$ cat config.mk
export PLATFORM = ihp-sg13g2
export DESIGN_NAME = lsu
export DESIGN_NICKNAME = d
export VERILOG_FILES = /design/src/rtl/lsu_pkg.sv /design/src/rtl/lsu_align.sv /design/src/rtl/lsu.sv
export SDC_FILE = /design/constraint.sdc
export NUM_CORES = 1
export LEC_CHECK = 0
export ABC_AREA = 1
export BUFFER_PORTS_ARGS = -buffer_cell sg13g2_buf_2
export CAP_MARGIN = 0
export CORE_MARGIN = 24
export CORE_UTILIZATION = 38
export DETAILED_ROUTE_END_ITERATION = 10
export GPL_TIMING_DRIVEN = 0
export PLACE_DENSITY_LB_ADDON = 0.12
export SLEW_MARGIN = 25
export SYNTH_ARGS = -nofsm -noshare
export SYNTH_HDL_FRONTEND = slang
export SYNTH_SLANG_ARGS = --single-unit
$ cat constraint.sdc
create_clock -name clk -period 1.7 [get_ports clk]
set_clock_uncertainty 0.2 [all_clocks]
set_input_delay 0.085 -clock clk [delete_from_list [all_inputs] [get_ports clk]]
set_output_delay 0.085 -clock clk [all_outputs]
set_load 0.01 [all_outputs]
$ cat src/rtl/lsu_pkg.sv
// Shared encodings for the load/store unit: access sizes, FSM states, data width.
// Optional misalignment trapping in lsu is enabled by defining LSU_MISALIGN_CHECK_EN.
package lsu_pkg;

  localparam int WORD_DATA = 32;

  localparam logic ENABLE  = 1'b1;
  localparam logic DISABLE = 1'b0;

  localparam logic [1:0] LSU_SIZE_B = 2'b00;
  localparam logic [1:0] LSU_SIZE_H = 2'b01;
  localparam logic [1:0] LSU_SIZE_W = 2'b10;

  typedef enum logic [1:0] {
    ST_IDLE = 2'd0,
    ST_BUS  = 2'd1,
    ST_RESP = 2'd2
  } lsu_state_e;

  // True for accesses the bus cannot carry in one naturally aligned beat.
  function automatic logic is_misaligned(input logic [1:0] size, input logic [1:0] a);
    case (size)
      LSU_SIZE_B: is_misaligned = DISABLE;
      LSU_SIZE_H: is_misaligned = a[0];
      LSU_SIZE_W: is_misaligned = (a != 2'b00);
      default:    is_misaligned = ENABLE;
    endcase
  endfunction

endpackage

$ cat src/rtl/lsu_align.sv
// Byte-lane alignment: store byte enables / replicated write data, and load
// lane extraction with sign or zero extension. Purely combinational.
module lsu_align
  import lsu_pkg::*;
(
  input  logic [1:0]           st_size,
  input  logic [1:0]           st_addr,
  input  logic [WORD_DATA-1:0] st_wdata,
  output logic [3:0]           be,
  output logic [WORD_DATA-1:0] wdata,
  input  logic [1:0]           ld_size,
  input  logic [1:0]           ld_addr,
  input  logic                 ld_unsigned,
  input  logic [WORD_DATA-1:0] rdata,
  output logic [WORD_DATA-1:0] ld_data
);

  logic [WORD_DATA-1:0] byte_sh;
  logic [WORD_DATA-1:0] half_sh;

  // Misaligned halves/words fall through to the aligned lane because the
  // low address bits are simply not used for those sizes.
  always_comb begin
    be    = 4'b1111;
    wdata = st_wdata;
    case (st_size)
      LSU_SIZE_B: begin
        be    = 4'b0001 << st_addr;
        wdata = {4{st_wdata[7:0]}};
      end
      LSU_SIZE_H: begin
        be    = 4'b0011 << {st_addr[1], 1'b0};
        wdata = {2{st_wdata[15:0]}};
      end
      default: ;
    endcase
  end

  assign byte_sh = rdata >> {ld_addr, 3'b000};
  assign half_sh = rdata >> {ld_addr[1], 4'b0000};

  always_comb begin
    ld_data = rdata;
    case (ld_size)
      LSU_SIZE_B: ld_data = ld_unsigned ? {24'b0, byte_sh[7:0]}
                                        : {{24{byte_sh[7]}}, byte_sh[7:0]};
      LSU_SIZE_H: ld_data = ld_unsigned ? {16'b0, half_sh[15:0]}
                                        : {{16{half_sh[15]}}, half_sh[15:0]};
      default: ;
    endcase
  end

endmodule

$ cat src/rtl/lsu.sv
// Load/store unit: one access at a time over a req/ack bus, IDLE -> BUS -> RESP.
// Define LSU_MISALIGN_CHECK_EN to trap misaligned or reserved-size accesses.
module lsu
  import lsu_pkg::*;
#(
  parameter int TIMEOUT_CYCLES = 255
) (
  input  logic                 clk,
  input  logic                 rst,
  input  logic                 lsu_req,
  input  logic                 lsu_we,
  input  logic [1:0]           lsu_size,
  input  logic                 lsu_unsigned,
  input  logic [WORD_DATA-1:0] lsu_addr,
  input  logic [WORD_DATA-1:0] lsu_wdata,
  output logic                 lsu_busy,
  output logic                 lsu_done,
  output logic [WORD_DATA-1:0] lsu_rdata,
  output logic                 lsu_err,
  output logic                 bus_req,
  output logic                 bus_we,
  output logic [WORD_DATA-1:0] bus_addr,
  output logic [3:0]           bus_be,
  output logic [WORD_DATA-1:0] bus_wdata,
  input  logic [WORD_DATA-1:0] bus_rdata,
  input  logic                 bus_ack,
  output lsu_state_e           state
);

  localparam logic [7:0] TIMEOUT_LIMIT = 8'(TIMEOUT_CYCLES);

  lsu_state_e           next_state;
  logic [7:0]           tmo_cnt;
  logic                 err_q;
  logic [1:0]           size_q;
  logic [1:0]           addr_lo_q;
  logic                 unsigned_q;
  logic [3:0]           be_next;
  logic [WORD_DATA-1:0] wdata_next;
  logic [WORD_DATA-1:0] ld_data;
  logic                 misalign;
  logic                 tmo_hit;

`ifdef LSU_MISALIGN_CHECK_EN
  assign misalign = is_misaligned(lsu_size, lsu_addr[1:0]);
`else
  assign misalign = DISABLE;
`endif

  assign tmo_hit = (tmo_cnt == TIMEOUT_LIMIT);

  lsu_align u_align (
    .st_size     (lsu_size),
    .st_addr     (lsu_addr[1:0]),
    .st_wdata    (lsu_wdata),
    .be          (be_next),
    .wdata       (wdata_next),
    .ld_size     (size_q),
    .ld_addr     (addr_lo_q),
    .ld_unsigned (unsigned_q),
    .rdata       (bus_rdata),
    .ld_data     (ld_data)
  );

  always_ff @(posedge clk) begin
    if (rst) state <= ST_IDLE;
    else     state <= next_state;
  end

  always_comb begin
    next_state = state;
    case (state)
      ST_IDLE: if (lsu_req) next_state = misalign ? ST_RESP : ST_BUS;
      ST_BUS:  if (bus_ack || tmo_hit) next_state = ST_RESP;
      ST_RESP: next_state = ST_IDLE;
      default: next_state = ST_IDLE;
    endcase
  end

  // Request fields are latched on accept so bus outputs stay stable until ack.
  always_ff @(posedge clk) begin
    if (rst) begin
      bus_we     <= DISABLE;
      bus_addr   <= '0;
      bus_be     <= '0;
      bus_wdata  <= '0;
      lsu_rdata  <= '0;
      tmo_cnt    <= '0;
      err_q      <= DISABLE;
      size_q     <= '0;
      addr_lo_q  <= '0;
      unsigned_q <= DISABLE;
    end else begin
      case (state)
        ST_IDLE: begin
          if (lsu_req) begin
            bus_we     <= lsu_we;
            bus_addr   <= {lsu_addr[WORD_DATA-1:2], 2'b00};
            bus_be     <= be_next;
            bus_wdata  <= wdata_next;
            size_q     <= lsu_size;
            addr_lo_q  <= lsu_addr[1:0];
            unsigned_q <= lsu_unsigned;
            tmo_cnt    <= '0;
            err_q      <= misalign;
          end
        end
        ST_BUS: begin
          if (bus_ack) begin
            if (!bus_we) lsu_rdata <= ld_data;
          end else if (tmo_hit) begin
            err_q <= ENABLE;
          end else begin
            tmo_cnt <= tmo_cnt + 8'd1;
          end
        end
        ST_RESP: begin
          err_q   <= DISABLE;
          tmo_cnt <= '0;
        end
        default: ;
      endcase
    end
  end

  assign bus_req  = (state == ST_BUS);
  assign lsu_busy = (state != ST_IDLE);
  assign lsu_done = (state == ST_RESP);
  assign lsu_err  = lsu_done && err_q;

endmodule

# [After elaboration in Yosys (flattened, before gate mapping)]
# Cells that the tools add are included.
[classes] n_addsub=1 eq_ne=10 shifts=4 mux=16 bitwise=1 reduce_logical=12
[op_table] operator="$pmux W32 S2" count=2
[op_table] operator="$mux W32" count=2
[op_table] operator="$shr A32 B5 Y16" count=1
[op_table] operator="$shr A32 B5 Y8" count=1
[op_table] operator="$mux W8" count=3
[op_table] operator="$pmux W8 S3" count=1
[op_table] operator="$add A8 B1 Y8 const B" count=1
[op_table] operator="$eq A8 B8 Y1 const B" count=1
[op_table] operator="$pmux W4 S2" count=1
[op_table] operator="$reduce_and A4 Y1" count=2
[op_table] operator="$eq A2 B1 Y1 const B" count=3
[op_table] operator="$logic_not A2 Y1" count=3
[op_table] operator="$ne A2 B2 Y1 const B" count=3
[op_table] operator="$mux W2" count=2
[op_table] operator="$ne A2 B1 Y1 const B" count=2
[op_table] operator="$pmux W2 S2" count=1
[op_table] operator="$reduce_and A2 Y1" count=2
[op_table] operator="$shl A1 B2 Y4 const A" count=1
[op_table] operator="$shl A2 B2 Y4 const A" count=1
[op_table] operator="$mux W1" count=3
[op_table] operator="$pmux W1 S3" count=1
[op_table] operator="$reduce_and A3 Y1" count=1
[op_table] operator="$reduce_bool A3 Y1" count=1
[op_table] operator="$eq A2 B2 Y1 const B" count=1
[op_table] operator="other kinds (4)" count=4
[word_totals] register_bits=115

# [Depth between registers and ports, before layout]
# Gate-level depths: netlist of run 1.
[logic_depth] word_depth=4 depth_mapped=10

# [Modules after synthesis]
# A second synthesis of run 1 with hierarchy kept.
[hier_totals] hier_cells=747 hier_area_um2=10859.0
[modules_own_cells] module="lsu" instances=1 cells_each=541 area_each_um2=8979.5 seq_area_each_um2=5633.7
[modules_own_cells] module="lsu_align" instances=1 cells_each=206 area_each_um2=1879.5 seq_area_each_um2=0.0

# [Worst setup path before layout of run 1]
# No wires, ideal clock.
[synth_timing] path_type="register to register" start="register state[0]" end="register tmo_cnt[6]" setup_ns=0.120 arrival_ns=0.914 path_slack_ns=0.466 stages_incl_launch_ff=10 n_path_buf=1 synth_period_minus_slack_ns=1.234 cell_sequence="dfrbpq_1 -> inv_1 -> nor2_1 -> inv_1 -> o21ai_1 -> buf_4 -> inv_2 -> nor3_1 -> nor2b_2 -> nor2_1"
[synth_between] elab_chain_cells=3
[synth_lines] element="start, declared" line_no="lsu.sv:27" rtl="output lsu_state_e state"
[synth_lines] element="start signal, assigned" line_no="lsu.sv:67" rtl="else state <= next_state;"
[synth_lines] element="$eq A2 B1 Y1, or another cell as far along" line_no="lsu.sv:94" rtl="case (state)"
[synth_lines] element="$ne A2 B2 Y1 (no line) / $reduce_bool A3 Y1 (equally long branches)"
[synth_lines] element="$reduce_and A4 Y1 (no line)"
[synth_lines] element="end signal, assigned" line_no="lsu.sv:114" rtl="tmo_cnt <= tmo_cnt + 8'd1;"
[synth_lines] element="end, declared" line_no="lsu.sv:33" rtl="logic [7:0] tmo_cnt;"
# Parallel ways exist; a longest one is shown, timed or not.
# A chain may end at the register's enable or synchronous reset.

# [Worst setup path after layout of run 1]
[layout_timing] start="register addr_lo_q[1]" end="register lsu_rdata[1]"
[layout_between] elab_chain_cells=3
[layout_lines] element="start, declared" line_no="lsu.sv:36" rtl="logic [1:0] addr_lo_q;"
[layout_lines] element="start signal, assigned" line_no="lsu.sv:102" rtl="addr_lo_q <= lsu_addr[1:0];"
[layout_lines] element="$shr A32 B5 Y16 / $shr A32 B5 Y8 (equally long branches)" line_no="lsu_align.sv:40, lsu_align.sv:39"
[layout_lines] element="$mux W32, on equally long branches" line_no="lsu_align.sv:47, lsu_align.sv:45"
[layout_lines] element="$pmux W32 S2 *" line_no="lsu_align.sv:44" rtl="case (ld_size)"
[layout_lines] element="end signal, assigned" line_no="lsu.sv:110" rtl="if (!bus_we) lsu_rdata <= ld_data;"
[layout_lines] element="end, declared" line_no="lsu.sv:18" rtl="output logic [WORD_DATA-1:0] lsu_rdata,"
# Mark *: on every way between the ends. The rest lies on a longest branch, timed or not.

==> metrics.csv, run 1 <==
metric,value,unit
power_leakage,719.3,nW
path_delay_family,buffers and inverters,
track_usage,9.401,%
start_kind,register,
hold_violations,0,
cts-root-buf,buf_8,
cpMostUsedCell,buf_2,
critPathLaunch,addr_lo_q[1]$_SDFFE_PP0P_,
dieArea,45230,sq um
syn_area,10300,sq um
synth.distinct_cells,26,
dp_hpwl,24.60,mm
hold_path.class,in2reg,
yosysSeqAreaShare,54.68,%
maxCapViolCount,0,
routedWlPerCell,26.74,um
finalWorstSetupSlack,108.7,ps
dr_total_vias,6180,
arrival,1630,ps
finalPower,8.912,mW
overflow,0,
seqCellArea,5634,sq um
viasPerCell,5.150,
cts_buffers,49,
rsz0062_at_grt,no,
multiInputGateArea,3832,sq um
critPathKind,reg2reg,
start_util,39.42,%
timing.fmax,0.6284,GHz
rows,42,
drive_gt1_share,26.17,%
drv_fanout,1,
slowest_stage,dlygate4sd3_1,
peakVddDrop,7.004,mV
final_cell_area,16790,sq um
power_density,530.8,nW/um^2
clkLatencyLatePin,360,ps
fill_cells,1349,
min_from,lsu_addr[23],
slowest_delay,390,ps
antenna_found_initial,0,
place_congestion,0.5588,
hold_slack,60.59,ps
maxSlewViolCount,0,
required,1740,ps
yosysWarnings,1,
drtPass1Iterations,4,
grt_start_max_net_pins,17,
tightestPinTransition,464.6,ps
end_kind,register,
grt_pass1_wl,47.30,mm
cts.sinks,115,
status,"complete, but fails checks",
port_buffers,208,
ios,211,
remaining_drc_errors,0,
timing.final.crit_share,93.61,%
clkSlewWorstSetupHoldPaths,20,ps
synthToLayoutAreaGrowth,62.93,%
tapCellCount,0,
path_cells,buf_2 -> inv_2 -> buf_2 -> buf_2 -> nand2b_1 -> o21ai_1 -> inv_1 -> a22oi_1 -> dlygate4sd3_1 -> a21oi_1,
fin_nets,1293,
htreeDepth,5,
drtIter0Drc,345,
finalWirelength,32.09,mm
antenna_cells,0,
place_ws,-217.6,ps
cts_tree,built,
relSlewSlack,81.47,%
ant_nets,0,
fp.dieW,212.7,um
timing.rr.start,addr_lo_q[1]$_SDFFE_PP0P_,
netlist_instances,660,
core,26140,sq um
syn_avg_cell_area,15.61,sq um
period_minus_slack,1591,ps
violations,max-fanout violations,
cp_num_buf_inv,6,
final-setup-viol-count,0,
fin_setup_tns,0,ps
cts_buffer_depth,3,
ys_ff_latch,115,
die_y,212.7,um
crit_fanout,8,
placed_cell_area,13350,sq um
grt_pass1_vias,6524,
## cell usage in the layout, fill, tap and decap left out, types with 3 or more instances in the layout
cell type and instances:
a21o_1 5, nor2_2 8, buf_16 16, nand2_1 44, nor2b_2 7, dfrbpq_1 115, nor2_1 42, nand2_2 6
mux2_1 3, o21ai_1 104, nor2b_1 8, a21oi_1 128, nor3_1 15, nand2b_1 6, a22oi_1 18, buf_2 224
a221oi_1 5, buf_8 33, dlygate4sd3_1 110, inv_1 83, nand3_1 16, buf_1 64, inv_2 5, buf_4 13
tiehi 115
## power breakdown
part	total [mW]	switching [mW]	internal [mW]
Combinational	1.03	0.543	0.482
Clock	3.91	1.10	2.81
Sequential	3.98	0.0685	3.91
Total	8.91	1.71	7.20
## metal layers
layer   vias up  share of wire (%)  wire length (um)  track usage (%)
Metal1     3279                  -                 -                -
Metal2     2799                 53             16920            23.18
Metal3      102                 45             14290            15.23
Metal4        0                2.7               880          0.02916
Metal5        -                  0                 0                0
## state kept, by name (all words and copies together), names as in the netlist
name,cells
state,2
tmo_cnt,8
err_q,1
addr_lo_q,2
size_q,2
unsigned_q,1
lsu_rdata,32
bus_addr,30
bus_wdata,32
bus_be,4
bus_we,1
## stage by stage
stage | instances | utilization (%)
6_report | 1200 | 64.23
5_1_grt | 1200 | 64.23
4_1_cts | 1200 | 64.02
3_5_place_dp | 1028 | 51.08
3_3_place_gp | 983 | 49.83
2_1_floorplan | 775 | -
## logic make-up (layout without fill, tap and decap cells)
kind of cell	Yosys count	count (layout)	share of synthesized area [%]
AO/OA/AOI/OAI	260	260	23.64
multiplexers	3	3	0.5283
flip-flops	115	115	54.68
buffers and inverters	123	548	8.101
other	2	117	0.1409
AND/OR/NAND/NOR	157	157	12.91
## final timing paths
check | slack [ps] | endpoint | cells past startpoint
worst max register to register | 110 | lsu_rdata[1]$_SDFFE_PP0P_ | 10
worst min-delay path | 60 | bus_addr[23]$_SDFFE_PP0P_ | 4
worst max-delay path | 110 | lsu_rdata[1]$_SDFFE_PP0P_ | 10
worst min register to register | 90 | bus_wdata[0]$_SDFFE_PP0P_ | 2
## final cells by class
type                            instances  share of cell area [%]
Sequential cell                       115                   33.56
Timing Repair Buffer                  363                   24.19
Multi-Input combinational cell        420                   22.83
Clock buffer                           49                   8.959
Tie cell                              117                   5.058
Buffer                                 48                   2.507
Inverter                               75                   2.486
Clock inverter                         13                  0.4215
## worst reg2reg max path: stages (launching register included)
cell           delay, ps
dfrbpq_1             160
buf_2                100
inv_2                 50
buf_2                 90
buf_2                130
nand2b_1              70
o21ai_1               60
inv_1                 70
a22oi_1               70
dlygate4sd3_1        390
a21oi_1               60
## cell usage after synthesis, drive strengths merged
cell type | number | area [sq um]
tielo | 1 | 7.258
nor2b | 15 | 154.2
and3 | 1 | 12.70
a22oi | 18 | 195.3
nor2 | 50 | 388.3
nand2b | 6 | 54.43
nand2 | 50 | 384.7
a21oi | 128 | 1161
o21ai | 104 | 943.5
inv | 75 | 413.7
mux2 | 3 | 54.43
tiehi | 1 | 7.258
a21o | 5 | 63.50
a221oi | 5 | 72.58
dfrbpq | 115 | 5634
nor3 | 17 | 168.7
buf | 48 | 420.9
nand3 | 16 | 145.2
nand4 | 2 | 21.77
## what timing repair did
action                     CTS  global route
gates resized for setup      6            15
hold buffers               110             0
pin swaps                    0             2
setup endpoints to repair   53            58
setup buffers                0             0
hold endpoints to repair   108             0
Power figures use the tool's default switching activity.
==> inputs of run 2 (changes only) <==
- CORE_UTILIZATION: 38 -> 52
- GPL_TIMING_DRIVEN: 0 -> unset
==> run 2 against run 1 <==
The run still ends with max-fanout violations unresolved. Combinational power is essentially flat. Hold slack gained 13 ps. Critical path depth fell by 2. Non-clock buffer count shrank 19. Sequential power hardly changed. Die area fell by 21%. Maximum frequency is 3.9% lower. Register-to-register slack worse by 60 ps. First-iteration DRC count is 120% higher. Sequential share of layout area up 0.46 points. Critical path type is now in2reg. Largest cell class unchanged.
==> metrics.csv, run 2 (synthesis results as in run 1) <==
metric,value,unit
end_kind,register,
layout_commonest_cell,buf_2,
finalPower,8.972,mW
start_util,53.84,%
grt_start_max_net_pins,17,
drv_fanout,1,
hold_path.class,in2reg,
ant_nets,0,
routedWlPerCell,29.58,um
cts_buffers,49,
timing.fmax,0.6042,GHz
final-setup-viol-count,0,
relSlewSlack,84.55,%
dr_total_vias,6951,
path_cells,dlygate4sd3_1 -> buf_2 -> inv_1 -> buf_1 -> buf_2 -> o21ai_1 -> a21oi_1 -> dlygate4sd3_1,
arrival,1700,ps
timing.final.crit_share,97.36,%
period_minus_slack,1655,ps
rsz0062_at_grt,yes,
antenna_cells,0,
grt_pass1_wl,51.98,mm
maxSlewViolCount,0,
top_regs,"bus_wdata: 32 flops, lsu_rdata: 32 flops, bus_addr: 30 flops",
antenna_found_initial,0,
slowest_delay,400,ps
place_congestion,0.5986,
slowest_stage,dlygate4sd3_1,
power_density,541.5,nW/um^2
ios,211,
tapCellCount,0,
drive_gt1_share,24.72,%
die_y,188.8,um
start_kind,input port,
path_delay_family,buffers and inverters,
power_leakage,327.1,nW
placed_cell_area,13110,sq um
fp.dieW,188.8,um
tightestPinTransition,387.4,ps
cts-root-buf,buf_8,
critPathKind,in2reg,
track_usage,12.94,%
final_cell_mix,"213 x buf_2, 127 x a21oi_1, 115 x tiehi",
viasPerCell,5.886,
wl_metal4,3.577,mm
dieArea,35630,sq um
violations,max-fanout violations,
crit_fanout,8,
peakVddDrop,7.161,mV
drtPass1Iterations,5,
status,"complete, but fails checks",
metal2_length,18.31,mm
dr_wl_metal3,13.04,mm
htreeDepth,5,
cts_tree,built,
instances_no_fill,1181,
drtIter0Drc,758,
clkLatencyLatePin,360,ps
maxCapViolCount,0,
placed_cells,1004,
cts.sinks,115,
core,19140,sq um
port_buffers,208,
remaining_drc_errors,0,
required,1750,ps
grt_pass1_vias,6833,
final_cell_area,16570,sq um
dp_hpwl,22.27,mm
overflow,0,
cp_num_buf_inv,6,
rows,36,
cts_buffer_depth,3,
hold_slack,73.44,ps
finalWirelength,34.93,mm
hold_violations,0,
synthToLayoutAreaGrowth,60.80,%
fin_nets,1274,
clkSlewWorstSetupHoldPaths,30,ps
run 2: cell type report:
class                      instances  area [sq um]
inverter                          75         417.3
timing repair buffer             392          4262
tie                              117         849.1
multi-input combinational        420          3830
sequential                       115          5636
clock buffer                      49          1504
fill                             630          2569
clock inverter                    13         70.76
run 2: per-layer routing:
metal,global-route usage (%),vias to the layer above,share of wire [%]
Metal1,-,3244,-
Metal2,34.93,3225,52
Metal3,16.90,480,37
Metal4,2.276,2,10
Metal5,0,-,0.0086
run 2: final timing paths:
path                             start                          to  slack, ps  cells after the start
max                                rst  bus_wdata[14]$_SDFFE_PP0P_         40                      8
min                       lsu_addr[12]   bus_addr[12]$_SDFFE_PP0P_         70                      4
max reg2reg      state[1]$_SDFFE_PP0P_  bus_wdata[27]$_SDFFE_PP0P_         40                      8
min reg2reg  bus_wdata[0]$_SDFFE_PP0P_   bus_wdata[0]$_SDFFE_PP0P_         90                      2
run 2: report_power, final:
group / switching (mW) / total, mW / internal (mW)
logic: 0.557 / 1.01 / 0.457
clock network: 1.15 / 3.96 / 2.81
registers: 0.0863 / 4.00 / 3.91
run 2: per-stage QoR:
stage               utilization, %  setup TNS (ps)  worst slack, ps
CTS                          86.29               0            13.11
floorplan                        -               0            466.4
global route                 86.58          -42.33           -25.01
detailed placement           68.51               0            192.4
finish                       86.58               0            44.91
global placement             68.51               0            259.4
run 2: repair_timing:
action / in CTS / in global routing
gates resized for setup: 0 / 11
endpoints found under the setup margin: 0 / 15
hold endpoints to repair: 114 / 0
hold buffers: 112 / 0
setup buffers: 0 / 3
run 2: worst min-delay path, cell delays in order:
cell           delay (ps)
dlygate4sd3_1         360
buf_2                  80
inv_1                  30
a21oi_1                50
==> inputs of run 3 (changes only) <==
- SETUP_SLACK_MARGIN: unset -> 0.4
==> run 3 against run 2 <==
The run still ends with max-fanout violations unresolved. Maximum frequency rose by 18%. Count of clock-buffer cells in the layout unchanged. Non-clock buffer count is 22 higher. Routed wire length increased by 7.5%. Global-route usage shrank 0.25 points. Combinational power up 13%. Sequential power hardly changed. Register-to-register slack improved by 250 ps. Sequential cell count did not move. Critical endpoint is now tmo_cnt[4]$_SDFFE_PP0P_. Highest routed layer unchanged.
==> metrics.csv, run 3 (synthesis results as in run 1) <==
metric,value,unit
fp.dieW,188.8,um
required,1750,ps
antenna_cells,0,
port_buffers,208,
final_cell_mix,"233 x buf_2, 121 x a21oi_1, 115 x tiehi",
multiInputGateArea,3974,sq um
grt_start_max_net_pins,17,
power_leakage,317.1,nW
crit_fanout,5,
grt_pass1_vias,6758,
ant_nets,0,
slowest_delay,210,ps
cp_num_buf_inv,5,
overflow,0,
hold_slack,69.34,ps
remaining_drc_errors,0,
tapCellCount,0,
ios,211,
hold_violations,0,
viasPerCell,6.047,
die_y,188.8,um
end_kind,register,
instances_no_fill,1203,
dr_total_vias,7274,
period_minus_slack,1401,ps
start_kind,register,
top_regs,"bus_wdata: 32 flops, lsu_rdata: 32 flops, bus_addr: 30 flops",
timing.final.crit_share,82.41,%
wl_metal4,3.962,mm
utilization,89.94,%
place_congestion,0.5986,
dieArea,35630,sq um
critPathKind,reg2reg,
finalWirelength,37.54,mm
rsz0062_at_grt,yes,
tightestPinTransition,373.4,ps
dp_hpwl,22.27,mm
drtPass1Iterations,5,
layout_commonest_cell,buf_2,
start_util,53.84,%
cts_tree,built,
slowest_stage,dfrbpq_2,
cts.sinks,115,
fin_setup_tns,0,ps
timing.fmax,0.7138,GHz
final-setup-viol-count,0,
arrival,1450,ps
fill_cells,520,
peakVddDrop,11.47,mV
synthToLayoutAreaGrowth,67.05,%
antenna_found_initial,0,
clkLatencyLatePin,360,ps
htreeDepth,5,
seqCellArea,5643,sq um
drv_fanout,1,
path_delay_family,buffers and inverters,
maxSlewViolCount,0,
metal2_length,19.75,mm
path_cells,inv_2 -> nor2_2 -> buf_8 -> inv_8 -> o21ai_1 -> inv_2 -> buf_8 -> nor3_2 -> nor2b_2 -> nor2_2,
drtIter0Drc,925,
violations,max-fanout violations,
cts-root-buf,buf_8,
status,"complete, but fails checks",
hold_path.class,in2reg,
rows,36,
maxCapViolCount,0,
clkSlewWorstSetupHoldPaths,20,ps
track_usage,12.69,%
relSlewSlack,85.11,%
dr_wl_metal3,13.79,mm
grt_pass1_wl,51.34,mm
fin_nets,1296,
finalPower,9.098,mW
cts_buffer_depth,3,
power_density,528.6,nW/um^2
placed_cells,1004,
drive_gt1_share,31.42,%
core,19140,sq um
cts_buffers,49,
routedWlPerCell,31.20,um
[run 3: cell count changes in the layout (fill, tap and decap cells not counted), moves of 6 or more]
cell	change
dlygate4sd3_1	-9
a21oi_1	-6
a21oi_2	+6
nor3_1	-10
nor3_2	+10
nor2_1	-7
buf_8	+14
buf_1	-19
nor2_2	+7
buf_4	+16
buf_2	+20
[run 3: through the flow]
stage / setup WS, ps / instance area [sq um]
after floorplan: 466.4 / 11140
after global placement: 259.4 / 13110
after detailed placement: 192.4 / 13110
after CTS: 372.6 / 16670
after global routing: 256.4 / 17210
final: 299.0 / 17210
[run 3: repair_timing]
item / in CTS / in global routing
pin swaps: 13 / 31
endpoints found under the hold margin: 112 / 0
setup buffers: 16 / 18
setup endpoints to repair: 113 / 112
hold buffers: 103 / 0
cloned: 0 / 0
gates resized for setup: 47 / 82
[run 3: final timing paths]
| kind | slack, ps | from | endpoint | depth (start not counted) |
|---|---|---|---|---|
| worst max register to register | 300 | state[0]$_SDFFE_PP0P_ | tmo_cnt[4]$_SDFFE_PP0P_ | 10 |
| worst min register to register | 90 | bus_wdata[0]$_SDFFE_PP0P_ | bus_wdata[0]$_SDFFE_PP0P_ | 2 |
| worst max-delay path | 300 | state[0]$_SDFFE_PP0P_ | tmo_cnt[4]$_SDFFE_PP0P_ | 10 |
| worst min-delay path | 70 | lsu_addr[12] | bus_addr[12]$_SDFFE_PP0P_ | 4 |
[run 3: layout make-up]
class	count	share of cell area, %
clock inverters	13	0.4111
clock buffers	49	8.738
multi-input cells	420	23.08
flip-flops and latches	115	32.78
repair buffers	414	27.43
tie cells	117	4.933
inverters	75	2.625
[run 3: power breakdown]
part,switching [mW],internal [mW],total [mW]
logic,0.608,0.528,1.14
registers,0.0906,3.92,4.01
clock network,1.15,2.81,3.96
total,1.85,7.25,9.10
[run 3: metal layers]
layer	GRT usage [%]	vias up	share of wire (%)
Metal1	-	3294	-
Metal2	34.74	3423	53
Metal3	16.97	550	37
Metal4	1.237	7	11
Metal5	0	-	0.091
[run 3: worst min-delay path: cells and delay by family]
kind / cells / cell delay [ps]
buf+inv: 3 / 470
compound gates: 1 / 50
